### src/rtl/countdown8_pkg.sv
// Shared definitions for the countdown8 loadable down-counter/timer.
//   CD_WIDTH   : default counter/load width in bits
//   cd_state_e : FSM state encoding (also visible on the debug state port)
package countdown8_pkg;

  localparam int unsigned CD_WIDTH = 8;

  typedef enum logic [1:0] {
    ST_IDLE = 2'd0,
    ST_RUN  = 2'd1,
    ST_HOLD = 2'd2,
    ST_DONE = 2'd3
  } cd_state_e;

endpackage

### src/rtl/countdown8_dp.sv
// Datapath for countdown8: count register, reload register, WIDTH+1 bit
// decrementer and the registered borrow pulse. All sequencing decisions come
// from the FSM in countdown8 through the enable inputs.
// Ports:
//   clk_i, rst_i     clock, asynchronous active-high reset
//   load_en_i        capture load_val_i into count and reload registers
//   load_val_i       value to capture
//   dec_en_i         decrement (or underflow-handle) the count this cycle
//   reload_en_i      copy reload register into the count (restart from DONE)
//   auto_reload_i    on underflow: 1 reload the count, 0 hold it at zero
//   out_o            current count
//   borrow_o         one-cycle underflow pulse
//   zero_o           count is zero (combinational, for the FSM)
//   reload_zero_o    reload register is zero (combinational, for the FSM)
module countdown8_dp
  import countdown8_pkg::*;
#(
  parameter int unsigned WIDTH = CD_WIDTH
) (
  input  logic             clk_i,
  input  logic             rst_i,
  input  logic             load_en_i,
  input  logic [WIDTH-1:0] load_val_i,
  input  logic             dec_en_i,
  input  logic             reload_en_i,
  input  logic             auto_reload_i,
  output logic [WIDTH-1:0] out_o,
  output logic             borrow_o,
  output logic             zero_o,
  output logic             reload_zero_o
);

  logic [WIDTH-1:0] out_q, out_d;
  logic [WIDTH-1:0] reload_q, reload_d;
  logic             borrow_q, borrow_d;
  logic [WIDTH:0]   diff;

  // Extra top bit catches the underflow instead of letting the count wrap.
  assign diff = {1'b0, out_q} - {{WIDTH{1'b0}}, 1'b1};

  always_comb begin
    out_d    = out_q;
    reload_d = reload_q;
    borrow_d = 1'b0;
    if (load_en_i) begin
      out_d    = load_val_i;
      reload_d = load_val_i;
    end else if (reload_en_i) begin
      out_d = reload_q;
    end else if (dec_en_i) begin
      if (diff[WIDTH]) begin
        borrow_d = 1'b1;
        out_d    = auto_reload_i ? reload_q : '0;
      end else begin
        out_d = diff[WIDTH-1:0];
      end
    end
  end

  always_ff @(posedge clk_i or posedge rst_i) begin
    if (rst_i) begin
      out_q    <= '0;
      reload_q <= '0;
      borrow_q <= 1'b0;
    end else begin
      out_q    <= out_d;
      reload_q <= reload_d;
      borrow_q <= borrow_d;
    end
  end

  assign out_o         = out_q;
  assign borrow_o      = borrow_q;
  assign zero_o        = (out_q == '0);
  assign reload_zero_o = (reload_q == '0);

endmodule

### src/rtl/countdown8.sv
// Loadable down-counter/timer. Counts a loaded value down to zero, pulses
// borrow for one cycle on underflow, and either reloads (periodic tick) or
// stops in DONE. Per-cycle priority: reset > load > stop > start.
// Ports:
//   clk, reset          clock, asynchronous active-high reset
//   load, load_val      load strobe and value (count and reload registers)
//   start, stop         begin/resume and pause counting
//   auto_reload         sampled on the underflow cycle only
//   out                 current count
//   borrow              one-cycle underflow pulse
//   done                level: non-reload countdown finished
//   busy                level: state is RUN or HOLD
//   dbg_state_o         current FSM state (cd_state_e encoding)
// Handshake: none; all inputs are level-sampled on every rising clk edge and
// every effect is visible on the registered outputs after that edge.
module countdown8
  import countdown8_pkg::*;
#(
  parameter int unsigned WIDTH = CD_WIDTH
) (
  input  logic             clk,
  input  logic             reset,
  input  logic             load,
  input  logic [WIDTH-1:0] load_val,
  input  logic             start,
  input  logic             stop,
  input  logic             auto_reload,
  output logic [WIDTH-1:0] out,
  output logic             borrow,
  output logic             done,
  output logic             busy,
  output logic [1:0]       dbg_state_o
);

  cd_state_e state_q;
  logic      done_q;
  logic      busy_q;
  logic      dec_en;
  logic      reload_en;
  logic      zero;
  logic      reload_zero;

  // Decrement only while running and not overridden by load or stop.
  assign dec_en    = !load && !stop && (state_q == ST_RUN);
  // Restart from DONE copies the reload value (zero if reload is zero).
  assign reload_en = !load && !stop && start && (state_q == ST_DONE);

  countdown8_dp #(.WIDTH(WIDTH)) u_dp (
    .clk_i         (clk),
    .rst_i         (reset),
    .load_en_i     (load),
    .load_val_i    (load_val),
    .dec_en_i      (dec_en),
    .reload_en_i   (reload_en),
    .auto_reload_i (auto_reload),
    .out_o         (out),
    .borrow_o      (borrow),
    .zero_o        (zero),
    .reload_zero_o (reload_zero)
  );

  always_ff @(posedge clk or posedge reset) begin
    if (reset) begin
      state_q <= ST_IDLE;
      done_q  <= 1'b0;
      busy_q  <= 1'b0;
    end else if (load) begin
      state_q <= ST_IDLE;
      done_q  <= 1'b0;
      busy_q  <= 1'b0;
    end else if (stop) begin
      // Stop only has an effect while running; busy stays high in HOLD.
      if (state_q == ST_RUN) begin
        state_q <= ST_HOLD;
      end
    end else begin
      case (state_q)
        ST_IDLE: begin
          if (start) begin
            if (zero) begin
              state_q <= ST_DONE;
              done_q  <= 1'b1;
            end else begin
              state_q <= ST_RUN;
              busy_q  <= 1'b1;
            end
          end
        end
        ST_RUN: begin
          // Underflow without auto-reload ends the countdown.
          if (zero && !auto_reload) begin
            state_q <= ST_DONE;
            done_q  <= 1'b1;
            busy_q  <= 1'b0;
          end
        end
        ST_HOLD: begin
          if (start) begin
            state_q <= ST_RUN;
          end
        end
        ST_DONE: begin
          if (start && !reload_zero) begin
            state_q <= ST_RUN;
            done_q  <= 1'b0;
            busy_q  <= 1'b1;
          end
        end
        default: begin
          state_q <= ST_IDLE;
          done_q  <= 1'b0;
          busy_q  <= 1'b0;
        end
      endcase
    end
  end

  assign done        = done_q;
  assign busy        = busy_q;
  assign dbg_state_o = state_q;

endmodule

### config.mk
export PLATFORM = ihp-sg13g2
export DESIGN_NAME = countdown8
export DESIGN_NICKNAME = d
export VERILOG_FILES = /design/src/rtl/countdown8_pkg.sv /design/src/rtl/countdown8_dp.sv /design/src/rtl/countdown8.sv
export SDC_FILE = /design/constraint.sdc
export NUM_CORES = 1
export LEC_CHECK = 0
export ABC_AREA = 1
export BUFFER_PORTS_ARGS = -buffer_cell sg13g2_buf_4
export CAP_MARGIN = 25
export CORE_MARGIN = 18
export CORE_UTILIZATION = 33
export CTS_CLUSTER_SIZE = 5
export DETAILED_ROUTE_END_ITERATION = 7
export REMOVE_ABC_BUFFERS = 1
export SLEW_MARGIN = 20
export SYNTH_ARGS = -nofsm -noshare
export SYNTH_HDL_FRONTEND = slang
export SYNTH_SLANG_ARGS = --single-unit
### constraint.sdc
create_clock -name clk -period 2.6 [get_ports clk]
set_input_delay 0 -clock clk [delete_from_list [all_inputs] [get_ports clk]]
set_output_delay 0 -clock clk [all_outputs]
set_load 0.005 [all_outputs]
After elaboration in Yosys (flattened, before gate mapping)
Cells that the tools add are included.
Widths: inputs -> output; s select.
Word-level totals
  flip-flop bits (word level): 21
  latch bits: 0
  memory bits (writable): 0
  memory bits (read-only): 0
  input bits: 14
  output and inout port bits: 13
  word-level logic and storage cells: 71
  memories: 0
Operators by class
  add/sub/neg operators: 1
  $mul: 0
  div/mod/pow operators: 0
  $lt $le $gt $ge: 0
  equal/unequal tests: 14
  shifts and indexed selects: 0
  muxes and demuxes: 32
  bitwise operators: 0
  reduce and logical (&&, ||, !) cells: 18
Operator list (number)
  $mux 8: 5
  $logic_not 8->1: 2
  $mux 1: 16
  $mux 2: 8
  $reduce_and 6->1: 2
  $ne 3x2->1 const B: 3
  $ne 3x3->1 const B: 3
  $sub 8x1->9 const B: 1
  $ne 4x3->1 const B: 2
  $ne 4x4->1 const B: 2
  $pmux 2 s4: 1
  $logic_and 1x1->1: 6
  $pmux 1 s3: 2
  $reduce_and 5->1: 1
  $eq 2x2->1 const B: 2
  $logic_not 1->1: 4
  $reduce_bool 4->1: 1
  $reduce_bool 3->1: 1
  $eq 2x1->1 const B: 1
  $logic_not 2->1: 1
  $ne 2x2->1 const B: 1

Depth between registers and ports, before layout
  depth in word-level cells: 7
  mapped depth: 9
  gate-level depth less buffers: 9

Hierarchy
A second synthesis with hierarchy kept.
Unflattened totals
  cells, all modules: 184
  area, all modules: 2380.5 um^2
Modules (own cells, without submodules)
  countdown8_dp: instances 1, cells an instance 133, area each 1769.0 um^2, seq. area each 832.8 um^2
  countdown8: instances 1, cells an instance 51, area each 611.5 um^2, seq. area each 196.0 um^2

Worst setup path after synthesis
Ideal clock, no wire load.
  path type: register to register
  start point: register u_dp.out_q[0] (netlist: u_dp.out_o[0])
  end point: register state_q[1] (netlist: dbg_state_o[1])
  setup time: 118 ps
  arrival time: 1035 ps
  required time: 2482 ps
  slack: 1447 ps
  stages on the path, launching flop included: 10
  path buffers: 0
  clock period less this slack: 1153 ps
  cells stage by stage: dfrbpq_1 nor2_2 nand4_1 nor3_2 nand3_1 nand2_2 nand2_2 nand2_2 nand2_2 nand2_2
Between the ends
  longest elaborated chain between the ends: 6
  elaborated cells on any way between the ends: 9
  those cells by class: eq/ne (1); mux (5); reduce/logical (3)
Ends and longest elaborated chain
  start, declared: RTL line countdown8_dp.sv:33  | logic [WIDTH-1:0] out_q, out_d;
  start signal, assigned: RTL line countdown8_dp.sv:66  | out_q <= out_d;
  $logic_not 8->1 (*): RTL line countdown8_dp.sv:74  | assign zero_o = (out_q == '0);
  $mux 2: RTL line countdown8.sv:80  | if (zero) begin
  $mux 2: RTL line countdown8.sv:79  | if (start) begin
  $pmux 2 s4: RTL line countdown8.sv:77  | case (state_q)
  $mux 2: RTL line countdown8.sv:71  | end else if (stop) begin
  $mux 2: RTL line countdown8.sv:67  | end else if (load) begin
  end signal, assigned: RTL line countdown8.sv:68  | state_q <= ST_IDLE;
  end signal, assigned: RTL line countdown8.sv:74  | state_q <= ST_HOLD;
  end signal, assigned: RTL line countdown8.sv:81  | state_q <= ST_DONE;
  end, declared: RTL line countdown8.sv:35  | cd_state_e state_q;
Every way passes the cells marked *; elsewhere a longest branch is shown, timed or not. The select of a mux whose other input is x is not followed.
A chain may end at the register's enable or synchronous reset.

Worst setup path after layout
  start point: input port load
  end point: register u_dp.out_q[0] (netlist: u_dp.out_o[0])
Between the ends
  longest elaborated chain between the ends: 6
  elaborated cells on any way between the ends: 8
  those cells by class: mux (2); reduce/logical (6)
Ends and longest elaborated chain
  start, declared: RTL line countdown8.sv:23  | input logic load,
  $logic_not 1->1: RTL line countdown8.sv:44, countdown8.sv:46
  $logic_and 1x1->1: RTL line countdown8.sv:44, countdown8.sv:46
  $logic_and 1x1->1 (2 in series): RTL line countdown8.sv:46  | assign reload_en = !load && !stop && start && (state_q == ST_DONE);
  $mux 8: RTL line countdown8_dp.sv:48  | end else if (reload_en_i) begin
  $mux 8: RTL line countdown8_dp.sv:45  | if (load_en_i) begin
Parallel ways exist; a longest one is shown, timed or not.

==> results.rst <==
.. list-table::
   :header-rows: 1

   * - Metric
     - Value
   * - Result of the run
     - complete, no violations
   * - Final cell count without fillers
     - 222
   * - Netlist area before placement
     - 2341 um^2
   * - Pwr dens
     - about 310 nW/um^2
   * - Via count of the first global-routing pass
     - 1,296
   * - Top-count cell post-synth
     - nand2_1
   * - Final weighted congestion in routability-driven placement
     - ~0.5
   * - Crit-path max FO
     - 8
   * - Mean cell area of the mapped netlist
     - 13.37 um^2
   * - Final ANT Viol Nets
     - 0
   * - Number of synthesized register bits
     - 21
   * - Maximum buffer depth of the clock tree
     - 2
   * - Deepest level of the CTS H-tree
     - 2
   * - Gates resized, CTS repair
     - 0
   * - Vias
     - approximately 1,200
   * - Setup violation total in the final timing report
     - 0
   * - Placement-stage worst setup slack
     - 1.210 ns
   * - Post-Route Skew
     - 0.006536 ns
   * - Number of tapcells
     - 0
   * - Detailed placement HPWL
     - between 3000 and 4000 um
   * - Endpoint class of the critical path
     - flop
   * - Starting DRT DRC Count
     - 110
   * - Nets
     - around 240
   * - Placeable Area
     - 6946 um^2
   * - Die extent in x
     - approximately 120 um
   * - Final routed wirelength across all metal layers
     - 4578 um
   * - Clock sink count
     - 21
   * - Wire length of the first global-routing pass
     - 8078 um
   * - Area of the die
     - 14,450 um^2
   * - CTS buffer count
     - 5
   * - GR Overflow Total
     - 0
   * - Syn Inst Count
     - 175
   * - Proportion of netlist area held by the largest area contributor
     - a little over two fifths
   * - TritonCTS clock tree
     - done
   * - Startpoint of the most critical hold path
     - load_val[4]
   * - Aggregate negative setup slack
     - 0 ns
   * - Final hold violations
     - 0
   * - Max cap viols
     - 0
   * - Max-fanout violation count
     - 0
   * - Final Util
     - a little over two fifths
   * - Crit start category
     - input pin
   * - I/O Buffers
     - 26
   * - Post-detailed-placement cell area
     - between 2000 and 3000 um^2
   * - Transition time at the pin with the least slew margin
     - 0.3528 ns
   * - Placement Rows
     - 22
   * - Launching point of the worst reg2reg path
     - u_dp.out_o[0]
   * - Largest vdd supply drop
     - between 4000 and 5000 uV
   * - Fraction of the yosys area taken by sequential cells
     - a little over two fifths
   * - Total placed cells including tap cells
     - 205
   * - Final worst path period need
     - between 1 and 1.5 ns
   * - Die height
     - around 120 um
   * - Type of the most critical hold path
     - input pin to flop
   * - Static leakage power
     - roughly 260 nW
   * - Io pins
     - 27
   * - Startpoint of the most critical setup path
     - load
   * - Worst endpoint data arrival time
     - 1.46 ns
   * - Maximum clock frequency
     - 722.9 MHz
   * - Kind of critical path
     - input pin to flop
   * - Starting utilization of the core area
     - 33.70%
   * - Number of different library cells in the post-synthesis netlist
     - 22
   * - Skew-Pair Late Insertion Delay
     - 0.20 ns
   * - Largest cells by area after synthesis
     - dfrbpq_1 (44%), nand2_1 (8.1%), nor2_1 (7.1%), nand3_1 (5.4%), a21oi_1 (5.0%)
   * - Final routed DRC violation total
     - 0
   * - Diode count
     - 0
   * - Top FF cell, synth
     - dfrbpq_1
   * - Ranking of synthesized cells by instance count
     - nand2_1 (26), nor2_1 (23), dfrbpq_1 (21), inv_1 (20), nand3_1 (14)
   * - Data required time of the worst path
     - around 2.7 ns
   * - Setup repair after global routing missed its margin
     - false
   * - Clock input transition at the sequential cells of the worst setup and hold paths
     - 0.04 ns
   * - Final slew viol count
     - 0
   * - Number of antenna violations at the first check in global routing
     - 0
   * - Design Area, Final
     - between 2000 and 3000 um^2
   * - Min setup slack post-route
     - between 1 and 1.5 ns
   * - Signed area change from the synthesized netlist to the final layout
     - 27.36%
   * - Tcrit/Tclk final
     - 53.21%
   * - Share of final-layout standard cells stronger than drive strength 1
     - 20.27%
   * - Maximum number of pins on one net before global-route repair
     - 9
   * - Number of warnings printed during yosys synthesis
     - 1
   * - WL/cell
     - between 20 and 25 um
   * - Total global routing track utilization
     - 5.100%
   * - CTS root buffer
     - buf_4
   * - Detailed-routing iteration count for the pre-antenna-repair pass
     - 4
   * - Cell type with the highest aggregate area in the netlist
     - dfrbpq_1
   * - Via density per instance
     - around 5.3
   * - Worst-case headroom to the max-slew limit
     - a little under nine tenths
==> layer usage <==
layer   global-route usage [%]  wire [um]  vias up
Metal1                       -          -      676
Metal5                       0          0        -
Metal2                   13.33       2478      496
Metal4                 0.09970         87        0
Metal3                   7.673       2013       14
==> cells by family (layout without fill, tap and decap cells) <==
logic type	count (synthesis)	count (layout)	synth area share, %
DFF	21	21	43.95
buffers and inverters	25	72	6.279
and+or+nand+nor	98	98	36.20
AOI/OAI and AO/OA	26	26	10.47
xor gates and xnor gates	5	5	3.101
==> sequential cells by signal, indices dropped and copies added (netlist names) <==
name / cells
u_dp.out_o: 8
u_dp.reload_q: 8
dbg_state_o: 2
busy: 1
done: 1
u_dp.borrow_o: 1
==> worst paths after layout <==
path                               endpoint  slack, ns  cells after the start
max                           u_dp.out_o[0]       1.22                     10
min in group asynchronous  u_dp.reload_q[2]       0.08                      2
max in group asynchronous              done       2.05                      4
min                        u_dp.reload_q[4]       0.01                      3
max reg2reg                   u_dp.out_o[2]       1.23                      8
min reg2reg                            done       0.29                      2
==> worst max-delay path, cell delays in order <==
cell and delay (ns):
dlygate4sd3_1 0.36, buf_4 0.09, buf_1 0.14, inv_1 0.13, o21ai_1 0.11, o21ai_1 0.14, buf_1 0.19, inv_1 0.17
nor2_1 0.09, nor2_1 0.05
==> where the power goes <==
group / switching (W) / internal, W
combinational: 0.0000974 / 0.000120
clock: 0.0000796 / 0.0000744
sequential: 0.0000426 / 0.000507
total: 0.000220 / 0.000701
==> area by class of cell <==
type / count / area [um^2]
clock buffer: 5 / 72.58
clock inverter: 3 / 16.33
fill: 451 / 3964
timing repair buffer: 43 / 582.4
sequential: 21 / 1029
inverter: 21 / 116.1
multi-input combinational: 129 / 1165
==> through the flow <==
| stage | total power (W) | hold WS, ns |
|---|---|---|
| finish | 0.0009210 | 0.01069 |
| global route | 0.0009791 | 0.01130 |
| floorplan | 0.0006570 | 0.05872 |
| global placement | 0.0007654 | 0.1583 |
| CTS | 0.0009299 | 0.003833 |
| detailed placement | 0.0007657 | 0.1566 |
==> timing repair <==
action	CTS	global route
setup endpoints to repair	0	0
hold buffers	7	2
hold endpoints to repair	5	2
setup buffers	0	0
==> placed cells by master, fill, tap and decap left out, types with 2 or more instances in the layout <==
| cell | count |
|---|---|
| a21oi_1 | 13 |
| buf_1 | 8 |
| buf_4 | 31 |
| dfrbpq_1 | 21 |
| dlygate4sd3_1 | 9 |
| inv_1 | 23 |
| nand2_1 | 26 |
| nand2_2 | 9 |
| nand3_1 | 14 |
| nand4_1 | 3 |
| nor2_1 | 23 |
| nor2b_1 | 12 |
| nor3_1 | 5 |
| nor4_1 | 2 |
| o21ai_1 | 11 |
| xnor2_1 | 5 |
(Power assumes the default switching activity.)
